## config.mk

```make
export PLATFORM = asap7
export DESIGN_NAME = square_acc_pipe
export DESIGN_NICKNAME = d
export VERILOG_FILES = /design/src/rtl/square_acc_pipe_pkg.sv /design/src/rtl/square_stage_pipe.sv /design/src/rtl/square_acc_pipe.sv
export SDC_FILE = /design/constraint.sdc
export NUM_CORES = 1
export LEC_CHECK = 0
export BUFFER_PORTS_ARGS = -buffer_cell BUFx2_ASAP7_75t_R
export CAP_MARGIN = 20
export CORE_ASPECT_RATIO = 1.2
export CORE_MARGIN = 2.5
export CORE_UTILIZATION = 40
export CORNER = TC
export CTS_CLUSTER_SIZE = 25
export DETAILED_ROUTE_END_ITERATION = 16
export PLACE_DENSITY_LB_ADDON = 0.08
export SYNTH_ARGS = -nofsm -noshare
export SYNTH_HDL_FRONTEND = slang
export SYNTH_SLANG_ARGS = --single-unit
```

## constraint.sdc

```tcl
# times in ps, capacitances in fF
create_clock -name clk -period 630 [get_ports clk]
set_clock_uncertainty 5 [all_clocks]
set_input_delay 31.5 -clock clk [delete_from_list [all_inputs] [get_ports clk]]
set_output_delay 31.5 -clock clk [all_outputs]
set_load 0.5 [all_outputs]
```

## src/rtl/square_acc_pipe_pkg.sv

```systemverilog
// Shared definitions for the pipelined squaring / sum-of-squares unit.
package square_acc_pipe_pkg;

    localparam logic MODE_SQUARE = 1'b0;
    localparam logic MODE_ACC    = 1'b1;

    // Result width: full square plus accumulator guard bits.
    function automatic int unsigned calc_out_w(input int unsigned data_w,
                                               input int unsigned acc_extra);
        return 2 * data_w + acc_extra;
    endfunction

endpackage

```

## src/rtl/square_stage_pipe.sv

```systemverilog
// Enable-gated multiply pipeline: squares the sample on entry and shifts
// {valid, product, mode, last} through DEPTH register stages.
module square_stage_pipe #(
    parameter int unsigned DATA_W = 8,
    parameter bit          SIGNED = 1'b0,
    parameter int unsigned DEPTH  = 2
) (
    input  logic                  clk,
    input  logic                  rst,
    input  logic                  en_i,
    input  logic                  valid_i,
    input  logic [DATA_W-1:0]     data_i,
    input  logic                  mode_i,
    input  logic                  last_i,
    output logic                  valid_o,
    output logic [2*DATA_W-1:0]   prod_o,
    output logic                  mode_o,
    output logic                  last_o
);

    localparam int unsigned PROD_W = 2 * DATA_W;

    logic [PROD_W-1:0] op_c;
    logic [PROD_W-1:0] prod_c;

    // Sign-extended operand; the low PROD_W bits of its square are exact.
    always_comb begin
        op_c = PROD_W'(data_i);
        if (SIGNED && data_i[DATA_W-1]) begin
            op_c = {{DATA_W{1'b1}}, data_i};
        end
        prod_c = op_c * op_c;
    end

    generate
        if (DEPTH == 0) begin : g_pass
            assign valid_o = valid_i;
            assign prod_o  = prod_c;
            assign mode_o  = mode_i;
            assign last_o  = last_i;
        end else begin : g_pipe
            logic [DEPTH-1:0]             vld_q,  vld_d;
            logic [DEPTH-1:0]             mode_q, mode_d;
            logic [DEPTH-1:0]             last_q, last_d;
            logic [DEPTH-1:0][PROD_W-1:0] prod_q, prod_d;

            always_comb begin
                vld_d  = vld_q;
                mode_d = mode_q;
                last_d = last_q;
                prod_d = prod_q;
                if (en_i) begin
                    vld_d[0]  = valid_i;
                    mode_d[0] = mode_i;
                    last_d[0] = last_i;
                    prod_d[0] = prod_c;
                    for (int i = 1; i < int'(DEPTH); i++) begin
                        vld_d[i]  = vld_q[i-1];
                        mode_d[i] = mode_q[i-1];
                        last_d[i] = last_q[i-1];
                        prod_d[i] = prod_q[i-1];
                    end
                end
            end

            always_ff @(posedge clk) begin
                if (rst) begin
                    vld_q  <= '0;
                    mode_q <= '0;
                    last_q <= '0;
                    prod_q <= '0;
                end else begin
                    vld_q  <= vld_d;
                    mode_q <= mode_d;
                    last_q <= last_d;
                    prod_q <= prod_d;
                end
            end

            assign valid_o = vld_q[DEPTH-1];
            assign prod_o  = prod_q[DEPTH-1];
            assign mode_o  = mode_q[DEPTH-1];
            assign last_o  = last_q[DEPTH-1];
        end
    endgenerate

endmodule

```

## src/rtl/square_acc_pipe.sv

```systemverilog
// Pipelined squarer with valid/ready handshake and saturating sum-of-squares
// accumulation; the final stage is the output register plus accumulator.
module square_acc_pipe
    import square_acc_pipe_pkg::*;
#(
    parameter int unsigned DATA_W    = 8,
    parameter bit          SIGNED    = 1'b0,
    parameter int unsigned LATENCY   = 3,
    parameter int unsigned ACC_EXTRA = 8,
    parameter int unsigned OUT_W     = calc_out_w(DATA_W, ACC_EXTRA)
) (
    input  logic              clk,
    input  logic              rst,
    input  logic              in_valid_i,
    output logic              in_ready_o,
    input  logic [DATA_W-1:0] data_i,
    input  logic              mode_i,
    input  logic              last_i,
    output logic              out_valid_o,
    input  logic              out_ready_i,
    output logic [OUT_W-1:0]  data_o,
    output logic              sat_o
);

    localparam int unsigned PROD_W = 2 * DATA_W;
    localparam int unsigned SUM_W  = OUT_W + 1;
    localparam int unsigned DEPTH  = LATENCY - 1;

    logic              en_c;
    logic              f_valid;
    logic              f_mode;
    logic              f_last;
    logic [PROD_W-1:0] f_prod;

    logic              out_valid_q, out_valid_d;
    logic [OUT_W-1:0]  data_q,      data_d;
    logic              sat_out_q,   sat_out_d;
    logic [OUT_W-1:0]  acc_q,       acc_d;
    logic              sat_acc_q,   sat_acc_d;

    logic [SUM_W-1:0]  sum_c;
    logic              ovf_c;
    logic [OUT_W-1:0]  clip_c;

    // Whole pipeline advances together; the input side sees the same enable.
    assign en_c       = ~out_valid_q | out_ready_i;
    assign in_ready_o = en_c;

    square_stage_pipe #(
        .DATA_W (DATA_W),
        .SIGNED (SIGNED),
        .DEPTH  (DEPTH)
    ) u_stages (
        .clk     (clk),
        .rst     (rst),
        .en_i    (en_c),
        .valid_i (in_valid_i),
        .data_i  (data_i),
        .mode_i  (mode_i),
        .last_i  (last_i),
        .valid_o (f_valid),
        .prod_o  (f_prod),
        .mode_o  (f_mode),
        .last_o  (f_last)
    );

    always_comb begin
        out_valid_d = out_valid_q;
        data_d      = data_q;
        sat_out_d   = sat_out_q;
        acc_d       = acc_q;
        sat_acc_d   = sat_acc_q;

        sum_c  = SUM_W'(acc_q) + SUM_W'(f_prod);
        ovf_c  = sum_c[SUM_W-1];
        clip_c = ovf_c ? '1 : sum_c[OUT_W-1:0];

        if (en_c) begin
            out_valid_d = 1'b0;
            if (f_valid) begin
                if (f_mode == MODE_SQUARE) begin
                    out_valid_d = 1'b1;
                    data_d      = OUT_W'(f_prod);
                    sat_out_d   = 1'b0;
                end else if (f_last) begin
                    // Close the frame: emit the total and restart from zero.
                    out_valid_d = 1'b1;
                    data_d      = clip_c;
                    sat_out_d   = sat_acc_q | ovf_c;
                    acc_d       = '0;
                    sat_acc_d   = 1'b0;
                end else begin
                    acc_d       = clip_c;
                    sat_acc_d   = sat_acc_q | ovf_c;
                end
            end
        end
    end

    always_ff @(posedge clk) begin
        if (rst) begin
            out_valid_q <= 1'b0;
            data_q      <= '0;
            sat_out_q   <= 1'b0;
            acc_q       <= '0;
            sat_acc_q   <= 1'b0;
        end else begin
            out_valid_q <= out_valid_d;
            data_q      <= data_d;
            sat_out_q   <= sat_out_d;
            acc_q       <= acc_d;
            sat_acc_q   <= sat_acc_d;
        end
    end

    assign out_valid_o = out_valid_q;
    assign data_o      = data_q;
    assign sat_o       = sat_out_q;

endmodule

```

; Word-level counts from Yosys, hierarchy flattened
; Index checks and enable logic that the tools add are counted.
[classes]
eq_ne = 1
n_mul = 1
n_addsub = 1
n_reduce_logical = 2
bitwise_logic = 3
n_mux = 10
[ops]
columns = op, n
row1 = $mux 24, 4
row2 = $add 24x16->25, 1
row3 = $mul 8x8->16, 1
row4 = $mux 1, 6
row5 = $reduce_and 3->1, 2
row6 = $ne 2x2->1 const B, 1
row7 = $or 1x1->1, 2
row8 = $not 1->1, 1
[totals]
in_bits = 14
out_inout_bits = 27
reg_bits = 89
wordCells = 28

; Depth between registers and ports, before layout
; Gate-level depths: netlist of run 1.
[depth]
ltp_word = 4
ltp_mapped = 20
ltp_nobuf = 19

; By module
; Synthesis of run 1 repeated with hierarchy kept, for this count alone.
[hier_totals]
hier_cells = 823
hier_area_um2 = 97.992
[by_module_without_submodules]
columns = module, n_inst, cells_per_inst, area_per_inst_um2
row1 = square_acc_pipe, 1, 462, 55.127
row2 = square_stage_pipe, 1, 361, 42.865

; Worst setup path before layout of run 1
; Ideal clock, no wire load.
[synth_path]
path_kind = flip-flop to flip-flop
startpoint = reg u_stages.g_pipe.prod_q, in the netlist u_stages.prod_o[0]
endpoint = reg data_q[13], in the netlist data_o[13]
stages_incl_launch_ff = 20
setup_ps = 20.4
setup_slack_ps = -25.6
arrival_ps = 630.1
cell_sequence = DFFHQNx1 OR3x1 FAx1 INVx1 MAJx2 AO211x2 AO21x2 OA21x2 BUFx6f OR3x1 AND2x2 FAx1 INVx1 OR4x1 OR4x1 OR3x2 AO32x1 OR3x1 AOI211x1 AO32x1
[synth_via]
elab_chain_len = 4
[synth_lines]
columns = item, line
row1 = from (decl), square_stage_pipe.sv:45  ; logic [DEPTH-1:0][PROD_W-1:0] prod_q, prod_d;
row2 = from (signal assigned), square_stage_pipe.sv:76  ; prod_q <= prod_d;
row3 = $add 24x16->25, square_acc_pipe.sv:74  ; sum_c = SUM_W'(acc_q) + SUM_W'(f_prod);
row4 = $mux 24, square_acc_pipe.sv:76  ; clip_c = ovf_c ? '1 : sum_c[OUT_W-1:0];
row5 = $mux 24, square_acc_pipe.sv:85  ; end else if (f_last) begin
row6 = $mux 24, square_acc_pipe.sv:81  ; if (f_mode == MODE_SQUARE) begin
row7 = to (signal assigned), square_acc_pipe.sv:109  ; data_q <= data_d;
row8 = to (decl), square_acc_pipe.sv:36  ; logic [OUT_W-1:0] data_q, data_d;
; Every way passes these cells. The select of a mux whose other input is x is not followed.
; A chain may end at the register's enable or synchronous reset.

; Worst setup path in the final report of run 1
[layout_path]
startpoint = reg acc_q[0]
endpoint = reg data_q[3], in the netlist data_o[3]
[layout_via]
elab_chain_len = 4
[layout_lines]
columns = item, line
row1 = from (decl), square_acc_pipe.sv:38  ; logic [OUT_W-1:0] acc_q, acc_d;
row2 = from (signal assigned), square_acc_pipe.sv:105  ; acc_q <= '0;
row3 = from (signal assigned), square_acc_pipe.sv:111  ; acc_q <= acc_d;
row4 = $add 24x16->25, square_acc_pipe.sv:74
row5 = $mux 24, square_acc_pipe.sv:76
row6 = $mux 24, square_acc_pipe.sv:85
row7 = $mux 24, square_acc_pipe.sv:81
; Every way passes these cells. The select of a mux whose other input is x is not followed.

==> results of run 1 <==
-- flip-flops by register name (all words and copies together) (netlist names) --
register                count
u_stages.g_pipe.prod_q     15
sat_o                       1
u_stages.prod_o            15
acc_q                      24
out_valid_o                 1
u_stages.g_pipe.last_q      2
sat_acc_q                   1
data_o                     24
u_stages.g_pipe.mode_q      2
u_stages.g_pipe.vld_q       2
-- where the power goes --
| part | internal (W) | leakage, nW | switching (W) | total (W) |
|---|---|---|---|---|
| logic | 0.0000809 | 68.0 | 0.0000691 | 0.000150 |
| registers | 0.000184 | 19.3 | 0.0000123 | 0.000196 |
| clock network | 0.0000448 | 2.05 | 0.0000564 | 0.000101 |
| total | 0.000310 | 89.3 | 0.000138 | 0.000448 |
-- layout make-up --
| cell class | count | area (µm²) |
|---|---|---|
| tap | 118 | 3.44 |
| sequential | 87 | 25.4 |
| clock inverter | 2 | 0.146 |
| multi-input combinational | 473 | 54.4 |
| inverter | 86 | 3.76 |
| timing repair buffer | 88 | 7.44 |
| clock buffer | 13 | 1.52 |
| fill | 1107 | 117 |
-- through the flow --
stage / area (µm²) / setup TNS, ps
after floorplan: 87.3 / -260
after global placement: 93.3 / 0
after detailed placement: 93.3 / -4.10
after CTS: 95.6 / 0
after global routing: 96.0 / -180
final: 96.0 / 0
-- cell families (layout without fill, tap and decap cells) --
| kind of cell | after synthesis | after routing | share of synthesized area (%) |
|---|---|---|---|
| adder cells (fa/ha/maj) | 33 | 33 | 6.48 |
| AND/OR/NAND/NOR | 191 | 191 | 19.9 |
| XOR/XNOR | 47 | 47 | 8.70 |
| AO/OA/AOI/OAI | 202 | 202 | 27.1 |
| flip-flops | 87 | 87 | 29.2 |
| buffers and inverters | 136 | 189 | 8.73 |
-- final timing paths --
| path | from | to | depth (start not counted) |
|---|---|---|---|
| worst min-delay path | in_valid_i | u_stages.g_pipe.vld_q[0] | 3 |
| worst max register to register | acc_q[0] | data_o[3] | 18 |
| worst min register to register | data_o[5] | data_o[5] | 1 |
| worst max-delay path | acc_q[0] | data_o[3] | 18 |
-- cells in the mapped netlist, types with 2 or more instances --
| cell type | number | area share (%) |
|---|---|---|
| AND2x2_ASAP7_75t_R | 47 | 4.7 |
| AND3x1_ASAP7_75t_R | 14 | 1.4 |
| AND4x1_ASAP7_75t_R | 6 | 0.70 |
| AND5x1_ASAP7_75t_R | 2 | 0.27 |
| AO21x1_ASAP7_75t_R | 44 | 4.4 |
| AO221x1_ASAP7_75t_R | 7 | 1.2 |
| AO22x1_ASAP7_75t_R | 2 | 0.30 |
| AO32x1_ASAP7_75t_R | 4 | 0.54 |
| AOI211x1_ASAP7_75t_R | 12 | 2.4 |
| AOI21x1_ASAP7_75t_R | 11 | 1.5 |
| BUFx2_ASAP7_75t_R | 45 | 3.8 |
| BUFx3_ASAP7_75t_R | 3 | 0.30 |
| BUFx6f_ASAP7_75t_R | 2 | 0.34 |
| DFFHQNx1_ASAP7_75t_R | 87 | 29 |
| FAx1_ASAP7_75t_R | 18 | 4.2 |
| INVx1_ASAP7_75t_R | 86 | 4.3 |
| MAJx2_ASAP7_75t_R | 15 | 2.3 |
| NAND2x1_ASAP7_75t_R | 56 | 5.6 |
| NOR2x1_ASAP7_75t_R | 22 | 2.2 |
| NOR3x1_ASAP7_75t_R | 3 | 0.55 |
| OA211x2_ASAP7_75t_R | 51 | 6.8 |
| OA21x2_ASAP7_75t_R | 36 | 4.2 |
| OAI21x1_ASAP7_75t_R | 11 | 1.5 |
| OAI22x1_ASAP7_75t_R | 18 | 3.0 |
| OR2x2_ASAP7_75t_R | 16 | 1.6 |
| OR3x1_ASAP7_75t_R | 17 | 1.7 |
| OR4x1_ASAP7_75t_R | 4 | 0.47 |
| OR5x1_ASAP7_75t_R | 2 | 0.27 |
| XNOR2x1_ASAP7_75t_R | 2 | 0.40 |
| XNOR2x2_ASAP7_75t_R | 33 | 6.1 |
| XOR2x2_ASAP7_75t_R | 12 | 2.2 |
-- cells in the final DEF (no fill, tap or decap), types with 15 or more instances in the layout --
master and count:
DFFHQNx1_ASAP7_75t_R 87, INVx1_ASAP7_75t_R 86, NAND2x1_ASAP7_75t_R 56, OA211x2_ASAP7_75t_R 51, AND2x2_ASAP7_75t_R 44, AO21x1_ASAP7_75t_R 44
BUFx2_ASAP7_75t_R 44, BUFx3_ASAP7_75t_R 40, OA21x2_ASAP7_75t_R 36, XNOR2x2_ASAP7_75t_R 33, NOR2x1_ASAP7_75t_R 22, OAI22x1_ASAP7_75t_R 18
FAx1_ASAP7_75t_R 18, OR3x1_ASAP7_75t_R 17, OR2x2_ASAP7_75t_R 16, MAJx2_ASAP7_75t_R 15
-- layer usage --
layer  vias to the layer above  share of wire, %
M1                        2410                 -
M2                        3332                40
M3                         203                53
M4                          38               5.2
M5                           0               1.6
M6                           0                 0
M7                           -                 0
-- worst max-delay path, cell delays in order (launching register included) --
cell and delay (ps):
DFFHQNx1_ASAP7_75t_R 57, OR3x1_ASAP7_75t_R 42, FAx1_ASAP7_75t_R 35, INVx1_ASAP7_75t_R 21, MAJx2_ASAP7_75t_R 33, AO211x2_ASAP7_75t_R 27
AO21x2_ASAP7_75t_R 27, OA21x2_ASAP7_75t_R 26, OR3x1_ASAP7_75t_R 29, AND2x2_ASAP7_75t_R 21, FAx1_ASAP7_75t_R 28, INVx1_ASAP7_75t_R 18
OR4x1_ASAP7_75t_R 41, OR4x1_ASAP7_75t_R 38, OR3x2_ASAP7_75t_R 49, BUFx12f_ASAP7_75t_R 26, AO21x1_ASAP7_75t_R 22, OA211x2_ASAP7_75t_R 38
AOI211x1_ASAP7_75t_R 17
-- repair_timing --
action	4_1_cts	5_1_grt
gates cloned	0	1
pin swaps	2	3
hold endpoints to repair	3	0
gates resized for setup	2	0
setup endpoints to repair	1	17
setup buffers	2	4
hold buffers	3	0
==> results.txt, run 1 <==
* Detail-routed via count per cell: between 6 and 7
- M2 Usage GRT: between 10% and 20%
* Final Hold Violating Endpoints: 0
- M4 Use GR: 1.24%
- Clock-pin slew on the worst setup and hold paths: slightly below 30 ps
- Maximum clock frequency: about 1.6 GHz
- CP Data Arrival Time: about 670 ps
- Cells after Synth: 696
- Cells with a size suffix above 1 make up about 43% of the layout.
- Drt wl/cell: 2.05 µm
- Type of the worst setup path: reg2reg
- Buffers inserted during clock tree synthesis total 9.
- Total number of clock tree sinks: slightly below 90
- Detailed-route DRC error count: 0
* Routability congestion estimate from global placement: 0.548
* Nets: ~780
- Worst skew pair latency: between 60 and 70 ps
- Post-layout minimum cycle time: around 630 ps
- Port buffering added 40 buffers.
* Gr ovfl total: 0
- CTS tree: built
* Final wirelength: ~1800 µm
- PnR Total Power: between 0.0004 and 0.0005 W
- Final critical-path share of the clock period: about 100%
- In the detailed route, the total length drawn on M3 is 951 µm.
* Number of library cell types mapped by synthesis: 39
- Minimum setup slack in the final design: ~5.0 ps
* Data required time at the worst endpoint: 675 ps
- The synthesized design contains just under 90 register bits.
- Including well taps, the total number of placed cells is around 840.
- Post-synthesis instance area: a little under 90 µm²
- In this run the number of H-tree levels came out at 3.
* Critical path fanouts, max: 11
- The core region is 213 µm².
- The first TritonRoute pass finished after 3 iterations.
* Result of the run: finished clean
- Category of the worst setup path capture point: flip-flop
- Number of cells in the finished layout apart from fillers: around 870
- Via count of the first global-routing pass: roughly 5.7k
- M2 layer wirelength in the final routing: 708 µm
- Final setup vio count: 0
- The detail route stage leaves a number of antenna-violating nets equal to 0.
- The tree is rooted in a BUFx4_ASAP7_75t_R.
- Post-layout utilization of the core: around 45%
* WHS: 5.19 ps
* Num ports: between 40 and 50
* Worst VDD drop: about 1.3 mV
* Relative slew slack: between 30% and 40%
* Cell area power density: around 4700 mW/mm²
* Standard-cell row count: between 50 and 60
- Maximum number of buffers from clock root to sink: 2
- The die is between 20 and 25 µm tall.
* Via count: ~6k
- Hold Crit Class: in2reg
- Timing analysis after detailed placement gives a worst setup slack of -4.10 ps.
* M4 layer wire length in the routed design: between 90 and 100 µm
- Max-cap violations in this run came to 0.
- Sequential element share of the synthesized area: 29.2%
- At the pin with the least slew margin, the transition time is 206 ps.
- Proportion of synthesized flip-flops having asynchronous set or reset: 0%
- Final number of max-transition violations: 0
- Global Route Usage Sum: 5.46%
- Across all register-to-register paths, the minimum setup slack is roughly 5 ps.
* Diodes inserted: 0
- Global-route wire length before repair: approximately 2800 µm
- Once the floorplan was initialized, standard cells occupied about two fifths of the core.
- In the global route stage, M3 resource usage came out at 12.2%.
* Synthesis Warnings: 1
- Entering global routing, the biggest net connects 44 pins.
* Lkg Pwr: 89.3 nW
- Relative to the synthesized area, the layout overhead comes to 10.4%.
- The number of nets in the synthesized netlist is approximately 730.
- Highest-utilization routing layer at the global route stage: M3
* Die width: between 15 and 20 µm
* Dominant register cell in the synthesized netlist: DFFHQNx1_ASAP7_75t_R
- The floorplan step defined a die boundary enclosing just under 400 µm².
- Number of DRC markers in iteration 0: approximately 140
- Setup repair after global routing missed its margin: true
* HPWL after detailed placement: between 1000 and 1500 µm
- STA classifies the critical path startpoint as a flip-flop.
* Avg Cell Area, Syn: 0.125 µm²
Note: power is estimated with default switching activity, not from simulation.
==> run 2: changes to the inputs <==
PLACE_DENSITY = 0.68   (was unset)
PLACE_DENSITY_LB_ADDON = unset   (was 0.08)
==> run 2 against run 1 <==
Cell count shrank 0.46%. Critical path type unchanged. Maximum frequency is 1.1% higher. Via count shrank 1.8%. Sequential power hardly changed. Global-route usage down 0.50 points. Sequential cell count stayed put. First-iteration DRC count increased by 46%. Worst setup slack better by 6.7 ps. Critical path depth unchanged.
==> results.txt, run 2 (same netlist as run 1, synthesis figures left out) <==
- Result of the run: finished clean
- The max-slew violation total from the final report was 0 (unchanged).
* Initial core utilization: 40.8% (unchanged)
- The maximum net fanout on the critical path is 7 (-4).
* Finished layout cell area: 95.7 µm² (-0.38%)
- Drt wl/cell: 1.90 µm (-7.4%)
- Number of cells traversed by the worst register-to-register path: 18 (unchanged)
- The post-CTS clock slew at the launch and capture registers of the worst setup and hold paths was 29 ps (about the same).
* Post-Place Setup Slack: -6.80 ps (-2.70 ps)
- The maximum number of pins on one net before global-route repair came to 44 (unchanged).
* Net switching power of the design: 0.000142 W (+3.0%)
- H-tree depth reported by CTS: 3 (unchanged)
- Die footprint: 391 µm² (unchanged)
- Global Route Usage Sum: 4.96% (-0.50 points)
- Post-layout utilization of the core: 44.8% (-0.17 points)
- The overall die height was 21.2 µm (unchanged).
- Final setup vio count: 0 (unchanged)
* Via count of the first global-routing pass: 5367 (-6.1%)
- The fraction of power spent switching nets came to 30.7% (-0.075 points).
* Hold Path Cell Cnt: 3 (unchanged)
* M4 layer wire length in the routed design: 83 µm (-9.8%)
* Worst skew pair latency: 67 ps (about the same)
* Combinational Power Share: 32.6% (-0.9 points)
- Number of CTS-inserted buffers: 9 (unchanged)
- R2r startpoint: u_stages.prod_o[0]
* Total number of clock tree sinks: 87 (unchanged)
* Area growth, synth to finish: 9.94%
- Most frequent cells in the layout: 87 x DFFHQNx1_ASAP7_75t_R, 86 x INVx1_ASAP7_75t_R, 56 x NAND2x1_ASAP7_75t_R
- Diodes inserted: 0 (unchanged)
- The count of unresolved DRC violations after routing was 0 (unchanged).
- The HPWL reported at the end of detailed placement came to 1190 µm (-7.8%).
- The tightest min-delay check is of the in2reg type.
* Die width: 18.5 µm (unchanged)
* Detail-routed via count per cell: 6.81 (-1.4%)
- Data required time at the worst endpoint: 678 ps (+4 ps)
* Final wirelength: 1640 µm (-7.8%)
- The internal reg-to-reg setup slack was 12 ps (+7 ps).
- CP Data Arrival Time: 667 ps (-3 ps)
- Final Hold Violating Endpoints: 0 (unchanged)
- The count of buffers inserted at the top-level ports came to 40 (unchanged).
- Global-route wire length before repair: 2620 µm (-7.7%)
- Startpoint of the tightest hold check path: mode_i
* WHS: 6.02 ps (+0.831 ps)
- Setup repair after global routing could not meet its margin everywhere.
- The initial detailed-routing violation count came to 207 (+46%).
* Category of the worst setup path capture point: flip-flop
- The final total negative setup slack was 0 ps (unchanged).
- Lkg Pwr: 88.3 nW (-1.1%)
- Nets: 772 (-0.64%)
* Internal power: 0.000320 W (+3.4%)
- The relative slew slack came to 34.9% (-0.63 points).
- The routability congestion estimate from global placement was 0.531 (-3.1%).
* Minimum setup slack in the final design: 11.7 ps (+6.67 ps)
- Num ports: 41 (unchanged)
* DP Area: 93.0 µm² (-0.25%)
- Gr ovfl total: 0 (unchanged)
- Maximum clock frequency: 1.62 GHz (+1.1%)
* Maximum number of buffers from clock root to sink: 2 (unchanged)
- Leaving out fill and tap cells, the most frequent cell in the layout is DFFHQNx1_ASAP7_75t_R.
* Max cap viols: 0 (unchanged)
- The number of core rows came to 59 (unchanged).
* Standard cell core area: 213 µm² (unchanged)
- The clock network power share came to 25.0% (+2.4 points).
* Worst VDD drop: 1.62 mV (+25%)
- Ratio of cells with drive above 1 in the final layout: 42.1% (-0.44 points)
* Crit start category: flip-flop
- Router iterations before antenna repair: 6 (+3)
- Detail Route M3 WL: 854 µm (-10%)
- The share of the clock period used by the worst path came to 98.1% (-1.1 points).
- Worst Hold End: u_stages.g_pipe.mode_q[0]
- The M2 wire length was 674 µm (-4.8%).
- Fraction of power consumed by sequential logic: 42.4% (-1.5 points)
- Type of the worst setup path: reg2reg
* Cell area power density: 4830 mW/mm² (+3.7%)
* Tightest Pin Transition: 208 ps (+2.01 ps)
- Remaining number of nets flagged by the antenna check after routing: 0 (unchanged)
- Reg2Reg Capture Point: data_o[13]
* Master cell of the clock root buffer: BUFx4_ASAP7_75t_R
* CTS tree: built
- The post-layout minimum cycle time is 618 ps (-6.67 ps).
- The via count was 5874 (-1.8%).
[run 2: per-stage QoR]
| stage | power (W) | std cells |
|---|---|---|
| floorplan | 0.000336 | 696 |
| finish | 0.000462 | 863 |
| detailed placement | 0.000355 | 840 |
| global placement | 0.000353 | 840 |
| global route | 0.000478 | 863 |
| CTS | 0.000465 | 859 |
[run 2: repair_timing]
action	CTS	global route
setup buffers	0	2
endpoints found under the hold margin	3	0
hold buffers	3	0
gates resized for setup	0	1
endpoints found under the setup margin	0	12
[run 2: worst max-delay path by stage]
stage	slack (ps)	from	cells past startpoint	to
after global placement	3	data_i[5]	19	u_stages.g_pipe.prod_q[12]
after CTS	9	acc_q[0]	18	data_o[2]
final	12	u_stages.prod_o[0]	18	data_o[13]
after detailed placement	-7	data_i[5]	19	u_stages.g_pipe.prod_q[12]
after global routing	-6	acc_q[1]	18	data_o[15]
after floorplan	-19	u_stages.prod_o[0]	19	data_o[13]
[run 2: worst max-delay path, stage by stage, from the launching register on]
cell and delay, ps:
DFFHQNx1_ASAP7_75t_R 57, OR3x1_ASAP7_75t_R 40, FAx1_ASAP7_75t_R 28, INVx1_ASAP7_75t_R 20, MAJx2_ASAP7_75t_R 33, AO211x2_ASAP7_75t_R 27, AO21x2_ASAP7_75t_R 31, OA21x2_ASAP7_75t_R 27
OR3x1_ASAP7_75t_R 29, AND2x2_ASAP7_75t_R 22, FAx1_ASAP7_75t_R 27, INVx1_ASAP7_75t_R 18, OR4x1_ASAP7_75t_R 41, OR4x1_ASAP7_75t_R 39, OR3x2_ASAP7_75t_R 48, AO32x1_ASAP7_75t_R 35
OR3x1_ASAP7_75t_R 32, AOI211x1_ASAP7_75t_R 17, AO32x1_ASAP7_75t_R 26
[run 2: area by class of cell]
cell class	count	area, µm²
Inverter	86	3.76
Fill cell	1077	118
Timing Repair Buffer	83	6.79
Clock inverter	4	0.394
Tap cell	118	3.44
Multi-Input combinational cell	473	54.2
Clock buffer	12	1.68
Sequential cell	87	25.4
[run 2: power by group through the flow]
stage	clock network, W	registers, W	logic, W
2_1_floorplan	0	0.000201	0.000135
3_3_place_gp	0	0.000203	0.000150
3_5_place_dp	0	0.000203	0.000151
4_1_cts	0.000117	0.000196	0.000152
5_1_grt	0.000122	0.000197	0.000159
6_report	0.000115	0.000196	0.000151
[run 2: layer usage]
layer / share of wire [%] / track usage [%] / vias to the layer above
M1: - / - / 2403
M2: 41 / 11.3 / 3276
M3: 52 / 10.5 / 170
M4: 5.1 / 1.02 / 25
M5: 1.7 / 1.03 / 0
M6: 0 / 0 / 0
M7: 0 / 0 / -
==> run 3: changes to the inputs <==
PLACE_DENSITY = 0.66   (was 0.68)
clock period = 745 ps   (was 630 ps; I/O delays follow)
==> run 3 against run 2 <==
Via count shrank 1.4%. Count of clock-buffer cells in the layout is the same. Global-route usage is essentially flat. Highest routed layer unchanged.
==> results.txt, run 3 (same netlist as run 1, synthesis figures left out) <==
* Net switching power of the design: 0.000117 W (-18%)
- Cell area power density: 4040 mW/mm² (-16%)
- The number of clock sinks is 87 (unchanged).
* Gr ovfl total: 0 (unchanged)
- The initial core utilization is 40.8% (unchanged).
* Final critical-path share of the clock period: 94.5% (-3.7 points)
- Post-CTS setup repair buffer count: 0 (unchanged)
* HPWL after detailed placement: 1180 µm (-0.98%)
* Critical path fanouts, max: 19 (+12)
- CTS tree: built
* Worst Hold End: u_stages.g_pipe.mode_q[0]
* DP Area: 90.2 µm² (-3.0%)
- Routability congestion estimate from global placement: 0.526 (-1.0%)
- Die width: 18.5 µm (unchanged)
* Lkg Pwr: 82.0 nW (-7.1%)
- The count of TritonRoute iterations in the first routing pass is 2 (-4).
- The combined buffer and inverter count along the critical path came to 3 (+1).
- CP Data Arrival Time: 748 ps (+82 ps)
- Reg2Reg Capture Point: data_o[7]
- Remaining number of nets flagged by the antenna check after routing: 0 (unchanged)
* Most frequent cells in the layout: 87 x DFFHQNx1_ASAP7_75t_R, 86 x INVx1_ASAP7_75t_R, 56 x NAND2x1_ASAP7_75t_R
- The flow ran to the end, and the final reports show no timing, DRC or antenna violations.
* H-tree depth reported by CTS: 3 (unchanged)
- Maximum clock frequency: 1.42 GHz (-12%)
- Detailed-route DRC error count: 0 (unchanged)
* Number of DRC markers in iteration 0: 157 (-24%)
- The combined global-route utilization of all metal layers was 5.00% (+0.041 points).
- Crit start category: flip-flop
* CTS resizes: 0 (unchanged)
* Relative slew slack: 34.1% (-0.82 points)
- Dominant delay contributor by cell family on the critical path: simple AND/OR/NAND/NOR gates
- The startpoint identified for the worst hold timing path is mode_i.
- Finished layout cell area: 92.1 µm² (-3.7%)
- Longest individual stage delay on the worst path: 67 ps (+10 ps)
- R2r startpoint: acc_q[0]
* Detail Route M3 WL: 851 µm (-0.35%)
* Hold Crit Class: in2reg
* Cell with the largest stage delay on the worst path: OR3x2_ASAP7_75t_R
- Ratio of cells with drive above 1 in the final layout: 39.5% (-2.7 points)
- Clock network fraction of design power: 22.5% (-2.5 points)
- The max-slew violation total from the final report is 0 (unchanged).
* Tightest Pin Transition: 211 ps (+2.64 ps)
* Drt wl/cell: 1.95 µm (+2.5%)
* M2 layer wirelength in the final routing: 630 µm (-6.5%)
- The utilization after layout was 43.2% (-1.7 points).
- The fraction of power spent switching nets is 31.4% (+0.72 points).
- The via count was 5793 (-1.4%).
- Worst skew pair latency: 67 ps (about the same)
- Global-route wire length before repair: 2650 µm (+1.2%)
- The final total negative setup slack came to 0 ps (unchanged).
* Internal power: 0.000255 W (-20%)
- Num ports: 41 (unchanged)
* Setup slack of the worst register-to-register path: 41 ps (+29 ps)
* Number of stages on the worst setup path: 18 (unchanged)
- Number of cells traversed by the worst register-to-register path: 18 (unchanged)
- The tree is rooted in a BUFx4_ASAP7_75t_R.
- Worst VDD drop: 1.33 mV (-18%)
- Via count of the first global-routing pass: 5625 (+4.8%)
- The part of the total power dissipated in sequential elements is 45.1% (+2.7 points).
* Final wirelength: 1620 µm (-1.4%)
* Diodes inserted: 0 (unchanged)
* Clock-pin slew on the worst setup and hold paths: 26 ps (-2 ps)
* Standard-cell row count: 59 (unchanged)
- Leading cell type in the layout, fill and taps excluded: DFFHQNx1_ASAP7_75t_R
- Die footprint: 391 µm² (unchanged)
- STA classifies the critical path endpoint as a flip-flop.
* Crit-path cells: OR3x1, FAx1, INVx1, MAJx2, AO211x2, AO21x2, OA21x2, OR3x1, AND2x2, FAx1, INVx1, OR4x1, OR4x1, OR3x2, BUFx6f, AO21x1, OA211x2, AOI211x1
- Final Hold Violating Endpoints: 0 (unchanged)
- The total of endpoints with negative setup slack in the final report is 0 (unchanged).
- The post-layout minimum cycle time was 704 ps (+85.6 ps).
- The via count normalized by instance count was 6.98 (+2.5%).
- The layout net count is 739 (-4.3%).
- Setup repair after global routing missed its margin: false
- The M4 layer wire length in the routed design came to 100 µm (+20%).
- The largest buffer count on any clock path is 2 (unchanged).
- PnR Total Power: 0.000372 W (-20%)
- Data required time at the worst endpoint: 789 ps (+111 ps)
- Standard cell core area: 213 µm² (unchanged)
* Floorplan die height: 21.2 µm (unchanged)
- Relative to the synthesized area, the layout overhead comes to 5.85%.
- The maximum number of pins on one net before global-route repair was 55 (+25%).
* Hold Path Cell Cnt: 3 (unchanged)
- Type of the worst setup path: reg2reg
- The number of buffers created by CTS came to 9 (unchanged).
- Buffers added on ports: 40 (unchanged)
- Max cap viols: 0 (unchanged)
- Combinational Power Share: 32.4% (-0.2 points)
-- run 3: changes by cell type in the layout (fill, tap and decap cells not counted), sizes merged --
cell,delta
BUF,-33
-- run 3: worst max-delay path by stage --
stage | start | end | slack [ps]
after floorplan | u_stages.prod_o[0] | data_o[13] | 89
after global placement | acc_q[0] | data_o[7] | 58
after detailed placement | acc_q[0] | data_o[13] | 49
after CTS | acc_q[0] | data_o[7] | 43
after global routing | acc_q[0] | data_o[7] | 19
final | acc_q[0] | data_o[7] | 41
-- run 3: repair_timing --
action,4_1_cts,5_1_grt
endpoints found under the hold margin,3,0
hold buffers,3,0
endpoints found under the setup margin,0,0
-- run 3: through the flow --
stage | setup WS (ps) | hold slack, ps | instances
after floorplan | 89.4 | 50.6 | 696
after global placement | 57.8 | 52.9 | 811
after detailed placement | 48.6 | 52.7 | 811
after CTS | 43.3 | 12.5 | 830
after global routing | 18.6 | 9.89 | 830
final | 41.1 | 14.5 | 830
-- run 3: worst reg2reg max path, delay by kind of cell, from the launching register on --
family          cells  stage delay, ps
fa+ha+maj           3              87
flops               1              66
simple gates        6             275
buf+inv             3              80
compound gates      6             176
-- run 3: power groups by stage --
stage | registers, W | clock network [W] | logic, W
detailed placement | 0.000174 | 0 | 0.000121
CTS | 0.000168 | 0.0000848 | 0.000121
global placement | 0.000174 | 0 | 0.000119
finish | 0.000168 | 0.0000836 | 0.000120
global route | 0.000169 | 0.0000888 | 0.000127
floorplan | 0.000170 | 0 | 0.000114
-- run 3: cell type report --
cell class,instances,area [µm²]
clock inverters,4,0.321
well taps,118,3.44
flip-flops and latches,87,25.4
multi-input cells,473,54.0
repair buffers,50,3.81
inverters,86,3.76
fillers,1084,121
clock buffers,12,1.36
-- run 3: per-layer routing --
layer  up-vias  track usage (%)  part of all wire (%)
M3         233             10.8                    53
M5           0             1.21                   2.2
M4          35             1.15                   6.2
M1        2337                -                     -
M2        3188             10.8                    39
M6           0                0                     0
M7           -                0                     0
